[src/rtl/branch_predict_check.sv]
// -----------------------------------------------------------------------------
// branch_predict_check
//
// Branch resolution and dynamic prediction unit for the MIPS pipeline.
//   * Resolves the six MIPS branch conditions in ID from forwarded operands.
//   * Holds a branch history table (BHT) of 2-bit saturating counters indexed
//     by pc[IDX+1:2]. IF gets its prediction from the MSB of the counter.
//   * Flags a mispredict (flush request) when the resolved outcome differs
//     from the prediction that travelled down from IF.
//
// Optional feature macro: BRANCH_STATS_EN
//   When defined, adds resolve and mispredict event counters with a
//   synchronous clear input.
//
// Ports:
//   clk              rising-edge clock
//   rst_n            asynchronous active-low reset; BHT entries reset to 01
//   if_pc            fetch PC used for the prediction lookup
//   pred_taken       combinational prediction for if_pc
//   id_valid         ID stage holds a valid instruction
//   id_pc            PC of the instruction in ID (selects the BHT entry)
//   id_pred_taken    prediction made for id_pc back in IF
//   in1, in2         forwarded rs/rt operands
//   stall_compare    operands not ready; blocks resolution and BHT update
//   branch_condition 3-bit condition code
//   branch_check     resolved outcome (taken), combinational
//   mispredict       outcome differs from id_pred_taken, combinational
//   stats_clear      (BRANCH_STATS_EN) synchronous clear of both counters
//   branch_count     (BRANCH_STATS_EN) number of resolve events
//   mispredict_count (BRANCH_STATS_EN) number of mispredicts
// -----------------------------------------------------------------------------
module branch_predict_check #(
    parameter int WIDTH     = 32,
    parameter int PC_WIDTH  = 32,
    parameter int BHT_DEPTH = 64
) (
    input  logic                clk,
    input  logic                rst_n,
    input  logic [PC_WIDTH-1:0] if_pc,
    output logic                pred_taken,
    input  logic                id_valid,
    input  logic [PC_WIDTH-1:0] id_pc,
    input  logic                id_pred_taken,
    input  logic [WIDTH-1:0]    in1,
    input  logic [WIDTH-1:0]    in2,
    input  logic                stall_compare,
    input  logic [2:0]          branch_condition,
`ifdef BRANCH_STATS_EN
    input  logic                stats_clear,
    output logic [31:0]         branch_count,
    output logic [31:0]         mispredict_count,
`endif
    output logic                branch_check,
    output logic                mispredict
);

    localparam int IDX = $clog2(BHT_DEPTH);

    typedef enum logic [2:0] {
        COND_NONE = 3'b000,
        COND_BEQ  = 3'b001,
        COND_BNE  = 3'b010,
        COND_BLEZ = 3'b011,
        COND_BGTZ = 3'b100,
        COND_BLTZ = 3'b101,
        COND_BGEZ = 3'b110,
        COND_RSVD = 3'b111
    } cond_code_e;

    // Next value of a 2-bit saturating counter for a resolved outcome.
    function automatic logic [1:0] sat_update(input logic [1:0] ctr, input logic taken);
        logic [1:0] nxt;
        if (taken) begin
            nxt = (ctr == 2'b11) ? 2'b11 : (ctr + 2'b01);
        end else begin
            nxt = (ctr == 2'b00) ? 2'b00 : (ctr - 2'b01);
        end
        return nxt;
    endfunction

    logic [1:0]     bht_r [BHT_DEPTH];
    logic [IDX-1:0] lookup_idx_s;
    logic [IDX-1:0] update_idx_s;
    logic           cond_true_s;
    logic           is_branch_s;
    logic           resolve_s;
    logic           in1_neg_s;
    logic           in1_zero_s;
    logic           unused_pc_bits_s;

    // Word-aligned PCs: drop the byte offset, upper bits alias onto the table.
    assign lookup_idx_s = if_pc[IDX+1:2];
    assign update_idx_s = id_pc[IDX+1:2];
    assign unused_pc_bits_s = ^{if_pc[PC_WIDTH-1:IDX+2], if_pc[1:0],
                                id_pc[PC_WIDTH-1:IDX+2], id_pc[1:0]};

    assign in1_neg_s  = in1[WIDTH-1];
    assign in1_zero_s = (in1 == {WIDTH{1'b0}});

    // Condition evaluation; the zero-compare codes look only at in1.
    always_comb begin
        cond_true_s = 1'b0;
        is_branch_s = 1'b0;
        case (branch_condition)
            COND_BEQ:  begin is_branch_s = 1'b1; cond_true_s = (in1 == in2); end
            COND_BNE:  begin is_branch_s = 1'b1; cond_true_s = (in1 != in2); end
            COND_BLEZ: begin is_branch_s = 1'b1; cond_true_s = in1_neg_s | in1_zero_s; end
            COND_BGTZ: begin is_branch_s = 1'b1; cond_true_s = ~in1_neg_s & ~in1_zero_s; end
            COND_BLTZ: begin is_branch_s = 1'b1; cond_true_s = in1_neg_s; end
            COND_BGEZ: begin is_branch_s = 1'b1; cond_true_s = ~in1_neg_s; end
            COND_NONE: begin is_branch_s = 1'b0; cond_true_s = 1'b0; end
            COND_RSVD: begin is_branch_s = 1'b0; cond_true_s = 1'b0; end
            default:   begin is_branch_s = 1'b0; cond_true_s = 1'b0; end
        endcase
    end

    assign resolve_s = id_valid & ~stall_compare & is_branch_s;

    // Resolution outputs and fetch prediction; no bypass from a same-cycle update.
    always_comb begin
        branch_check = 1'b0;
        mispredict   = 1'b0;
        pred_taken   = bht_r[lookup_idx_s][1];
        if (resolve_s) begin
            branch_check = cond_true_s;
            mispredict   = cond_true_s ^ id_pred_taken;
        end else begin
            branch_check = 1'b0;
            mispredict   = 1'b0;
        end
    end

    // BHT counter storage; reset drops any update pending in the same cycle.
    always_ff @(posedge clk or negedge rst_n) begin
        if (!rst_n) begin
            for (int i = 0; i < BHT_DEPTH; i++) begin
                bht_r[i] <= 2'b01;
            end
        end else if (resolve_s) begin
            bht_r[update_idx_s] <= sat_update(bht_r[update_idx_s], cond_true_s);
        end else begin
            bht_r[update_idx_s] <= bht_r[update_idx_s];
        end
    end

`ifdef BRANCH_STATS_EN
    logic [31:0] branch_count_r;
    logic [31:0] mispredict_count_r;

    // Event counters; clear wins over a same-cycle increment, wrap naturally.
    always_ff @(posedge clk or negedge rst_n) begin
        if (!rst_n) begin
            branch_count_r     <= 32'd0;
            mispredict_count_r <= 32'd0;
        end else if (stats_clear) begin
            branch_count_r     <= 32'd0;
            mispredict_count_r <= 32'd0;
        end else begin
            branch_count_r     <= branch_count_r + {31'd0, resolve_s};
            mispredict_count_r <= mispredict_count_r + {31'd0, mispredict};
        end
    end

    assign branch_count     = branch_count_r;
    assign mispredict_count = mispredict_count_r;
`endif

endmodule

[config.mk]
export PLATFORM = asap7
export DESIGN_NAME = branch_predict_check
export DESIGN_NICKNAME = d
export VERILOG_FILES = /design/src/rtl/branch_predict_check.sv
export SDC_FILE = /design/constraint.sdc
export NUM_CORES = 1
export LEC_CHECK = 0
export ABC_AREA = 0
export BUFFER_PORTS_ARGS = -buffer_cell BUFx2_ASAP7_75t_R
export CAP_MARGIN = 20
export CORE_MARGIN = 2
export CORE_UTILIZATION = 54
export CORNER = TC
export DETAILED_ROUTE_END_ITERATION = 7
export PLACE_DENSITY = 0.8
export SLEW_MARGIN = 30
export SYNTH_ARGS = -nofsm -noshare
export SYNTH_HDL_FRONTEND = slang
export SYNTH_SLANG_ARGS = --single-unit
[constraint.sdc]
# times in ps, capacitances in fF
create_clock -name clk -period 365 [get_ports clk]
set_clock_uncertainty 10 [all_clocks]
set_input_delay 36.5 -clock clk [delete_from_list [all_inputs] [get_ports clk]]
set_output_delay 36.5 -clock clk [all_outputs]
set_load 1 [all_outputs]
### After elaboration in Yosys (flattened, before gate mapping)

Index checks and enable logic that the tools add are counted.

* memories: 0
* output and inout bits: 3
* bits in registers: 128
* bits in latches: 0
* memory bits (read-only): 0
* RAM bits: 0

* bitwise logic cells: 10
* add/subtract/negate cells: 2
* reductions and logical operators: 6
* multipliers: 0
* eq/ne operators: 10
* mux-type cells: 19
* div/mod/pow operators: 0
* shift operators: 0
* magnitude comparators: 3

Operators by type and width (count)
* bitwise mux 128 bit: 2
* 2-to-1 mux 128 bit: 1
* == test 32 bit: 1
* zero test 32 bit: 1
* != test 32 bit: 1
* binary-select mux 2 bit (select 6 bit): 2
* 2-to-1 mux 2 bit: 9
* greater-or-equal comparator 7 bit (second input constant): 2
* NOT 6 -> 7 bit: 2
* demux 2 bit (select 6 bit): 1
* == test 3 bit (second input constant): 4
* less-than comparator 7 x 1 -> 1 bit (second input constant): 1
* one-hot mux 1 bit (7 select lines): 1
* == test 3 x 2 -> 1 bit (second input constant): 2
* OR reduction 6 bit: 1
* AND 1 bit: 3
* == test 3 x 1 -> 1 bit (second input constant): 1
* zero test 3 bit: 1
* NOT 1 bit: 3
* adder 2 x 1 -> 2 bit (second input constant): 1
* == test 2 bit (second input constant): 1
* zero test 2 bit: 1
* 2-to-1 mux 1 bit: 2
* one-hot mux 1 bit (2 select lines): 1
* 5 further kinds: 5

### Longest topological paths before layout

* depth in word-level cells: 10
* depth in mapped cells: 13
* gate-level depth less buffers: 8

### Worst setup path before layout

OpenSTA, ideal clock, no wires.

* kind: in2reg
* start: input id_pc[3]
* end: register bht_r[101] (netlist bit)
* stages: 11
* arrival time: 366.8 ps
* library setup time: 19.1 ps
* path slack: -30.9 ps
* path buffers: 3
* cells stage by stage: BUFx6f -> OR3x2 -> BUFx6f -> OA22x2 -> OA211x2 -> AO31x2 -> AND4x2 -> AO21x1 -> AOI21x1 -> BUFx6f -> OA31x2

* cells in the longest elaborated chain, start to end: 10

Ends and longest elaborated chain
* start: declaration: RTL line 42 `input logic [PC_WIDTH-1:0] id_pc,`
* NOT 6 -> 7 bit (not written as such) (*): RTL line 140, 142
* binary-select mux 2 bit (select 6 bit): RTL line 140, 142
* 2-to-1 mux 2 bit (not written as such) (2 in a row): RTL line 140, 142
* subtractor 2 x 1 -> 2 bit, or another cell as far along: RTL line 76 `nxt = (ctr == 2'b00) ? 2'b00 : (ctr - 2'b01);`
* 2-to-1 mux 2 bit (on tied branches): RTL line 76, 74
* 2-to-1 mux 2 bit: RTL line 73 `if (taken) begin`
* 2-to-1 mux 2 bit: RTL line 139 `end else if (resolve_s) begin`
* bitwise mux 128 bit: RTL line 140 `bht_r[update_idx_s] <= sat_update(bht_r[update_idx_s], cond_true_s);`
* 2-to-1 mux 128 bit (*): RTL line 139
* end signal: indexed assignment: RTL line 140
* end signal: indexed assignment: RTL line 142 `bht_r[update_idx_s] <= bht_r[update_idx_s];`
* end: declaration: RTL line 81 `logic [1:0] bht_r [BHT_DEPTH];`

Every way passes the cells marked *; elsewhere a longest branch is shown, timed or not. The select of a mux whose other input is x is not followed.

### Worst setup path in the final report

* start: register bht_r[121] (netlist bit)
* end: output pred_taken

* cells in the longest elaborated chain, start to end: 3

Ends and longest elaborated chain
* binary-select mux 2 bit (select 6 bit): RTL line 123 `pred_taken = bht_r[lookup_idx_s][1];`
* 2-to-1 mux 2 bit (not written as such) (2 in a row): RTL line 123
* end: declaration: RTL line 40 `output logic pred_taken,`

Every way passes these cells. The select of a mux whose other input is x is not followed.

==> out/qor.yml <==
outcome:
  status: "complete, but fails checks"
  violations: "negative setup slack"
place:
  gp_congestion: 0.6205
  place_area_sq_um: 157.7
  post-place-ws_ps: -49.08
  placed_cells: 1323
  dp_hpwl_microns: 2634
  port_buffers: 86
sta:
  fin_crit_ps: 435.8
  setup_viol: 125
  slew_violations: 0
  tightestPinTransition_ps: 154.9
  period_share_pct: 119.4
  rsz0062_at_grt: "true"
  final_hold_viol_count: 0
  slew_headroom_pct: 51.60
  layout_setup_ws_ps: -70.81
  max_freq_mhz: 2295
global_routing:
  grt_use_m3_pct: 21.17
  first_global_vias: 9769
  grt_max_degree: 51
  busiest_layer: "M2"
  m2_usage_pct: 24.18
  m4_usage_pct: 3.118
  grt_pass1_wl_microns: 5351
  track_usage_pct: 10.71
  grt.overflow.total: 0
clocking:
  cts_tree: "built"
  clkLatencyLatePin_ps: 86
  cts_root_buffer: "BUFx4"
  numCtsBuffers: 17
  clk_pin_slew_ps: 15
  clockBufferDepth: 2
  htree_levels: 4
  numClockSinks: 128
finish:
  largest_reg_flops: 128
  largestRegisters: "bht_r (128)"
  mostFrequentLayoutCells: "NAND2x1 (175), DFFASRHQNx1 (128), TIEHIx1 (128), AO21x1 (113), BUFx3 (101)"
  final_nets: 1405
  final_cells: 1397
  final_common_cell: "NAND2x1"
  largest_register: "bht_r"
  areaGrowthSynthToFinish_pct: 24.42
  antennaDiodeCount: 0
  final_cell_area_sq_um: 170.6
  utilization_pct: 68.63
  layout-drive-gt1-share_pct: 44.89
job:
  drv_cap: 0
routing:
  drc: 0
  routed_via_density: 8.048
  vias: 11243
  drtIter0Drc: 333
  wl_per_cell_microns: 2.722
  drt-pass1-iter-count: 4
  drt_wl_total_microns: 3803
  ant_nets: 0
logic_synthesis:
  synth_seq_cells: 128
  synth_cell_types: 38
  synth-seq-area-share_pct: 35.39
  yosysWarnings: 1
  synth-main-ff-cell: "DFFASRHQNx1"
  postSynthCellCount: 956
  syn_area_sq_um: 137.1
  async_flop_share_pct: 100.0
  avgSynthCellArea_sq_um: 0.1434
floorplan:
  io_pins: 139
  die_x_microns: 19.94
  core_sq_um: 248.6
  dieHeight_microns: 19.94
  fp-row-count: 58
  die_area_sq_um: 397.4
  start_util_pct: 55.15
pwr:
  p_seq_share_pct: 37.6
  p_int_mw: 1.178
  power_switching_mw: 0.5386
  p_per_area_nw_per_um2: 10060
  irDropWorstVdd_uv: 5019
  p_clk_share_pct: 26.2
  power.leakage_nw: 136.0
  p_comb_share_pct: 36.2
  p_sw_share_pct: 31.38
  total_power_mw: 1.716
setup_path:
  critPathLaunch: "bht_r[121]"
  worstPathMaxFanout: 2
  crit_required_ps: 319
  arrival_ps: 389
  r2r_cells: 9
  critPathKind: "flop to output pin"
  end_kind: "output pin"
  r2r_start: "bht_r[13]"
  cp-start-kind: "flop"
worst_hold_path:
  hold_class: "input pin to asynchronous set/reset pin"
==> per-stage QoR <==
step | hold slack (ps) | setup TNS [ps]
after global placement | 57.50 | -5153
after global routing | 3.075 | -1459
after detailed placement | 56.71 | -5530
after CTS | 2.243 | -69.20
final | 2.864 | -933.5
after floorplan | -0.1676 | -1849
==> kinds of logic (layout without fill, tap and decap cells) <==
logic type | after synthesis | count (layout) | share of synthesized area, %
xor gates and xnor gates | 33 | 33 | 3.860
other | 1 | 128 | 0.03190
buffers and inverters | 142 | 339 | 6.901
DFF | 128 | 128 | 35.39
and+or+nand+nor | 292 | 292 | 19.27
AOI/OAI and AO/OA | 360 | 361 | 34.56
==> layout make-up <==
class / instances / area (sq um)
clock buffer: 25 / 4.753
clock inverter: 6 / 0.5249
fill: 1151 / 78.00
inverter: 66 / 2.901
multi-input combinational: 686 / 79.21
sequential: 128 / 48.52
tap: 116 / 3.383
tie: 128 / 5.599
timing repair buffer: 242 / 25.72
==> synthesized netlist by cell type (13+ instances only) <==
cell type / number / area (sq um)
INVx1: 65 / 2.843
BUFx2: 50 / 3.645
BUFx3: 14 / 1.225
NAND2x1: 175 / 15.31
OR2x2: 36 / 3.149
OR3x1: 23 / 2.012
OA22x2: 38 / 5.540
XNOR2x2: 32 / 5.132
DFFASRHQNx1: 128 / 48.52
OA31x2: 61 / 13.34
OA21x2: 68 / 6.940
AO21x1: 113 / 9.885
OA211x2: 43 / 5.016
NOR2x1: 13 / 1.137
==> power groups by stage <==
stage                     Combinational [mW]  Sequential (mW)  Clock [mW]
after global routing                   0.641            0.649       0.461
after floorplan                        0.449            0.631           0
after global placement                 0.539            0.649           0
after detailed placement               0.551            0.647           0
after CTS                              0.556            0.642       0.448
final                                  0.621            0.645       0.450
==> worst max-delay path, cell delays in order (launching register included) <==
cell and delay, ps:
DFFASRHQNx1 59, BUFx3 22, NAND2x1 9, OA211x2 37
OR3x1 33, OA211x2 37, OR3x1 29, OA211x2 35
AO21x1 23, BUFx3 18
==> per-layer routing <==
metal	vias to the layer above	wire length, microns
M7	-	3
M6	2	0
M5	2	239
M4	167	597
M3	1093	1796
M2	6090	1164
M1	3889	-
==> repair_timing <==
action | CTS | global route
setup buffers | 3 | 17
hold buffers | 4 | 0
endpoints found under the hold margin | 43 | 0
resized for setup | 13 | 64
pin swaps | 8 | 43
setup endpoints to repair | 14 | 110
gates cloned | 0 | 19
==> worst paths after layout <==
| path | endpoint | slack (ps) |
|---|---|---|
| setup / recovery | pred_taken | -71 |
| hold / removal | bht_r[114] | 3 |
| setup reg to reg | bht_r[9] | -14 |
| hold reg to reg | bht_r[40] | 61 |
| max in group asynchronous | bht_r[24] | 198 |
| min in group clk | bht_r[114] | 37 |
Note: power is estimated with default switching activity, not from simulation.
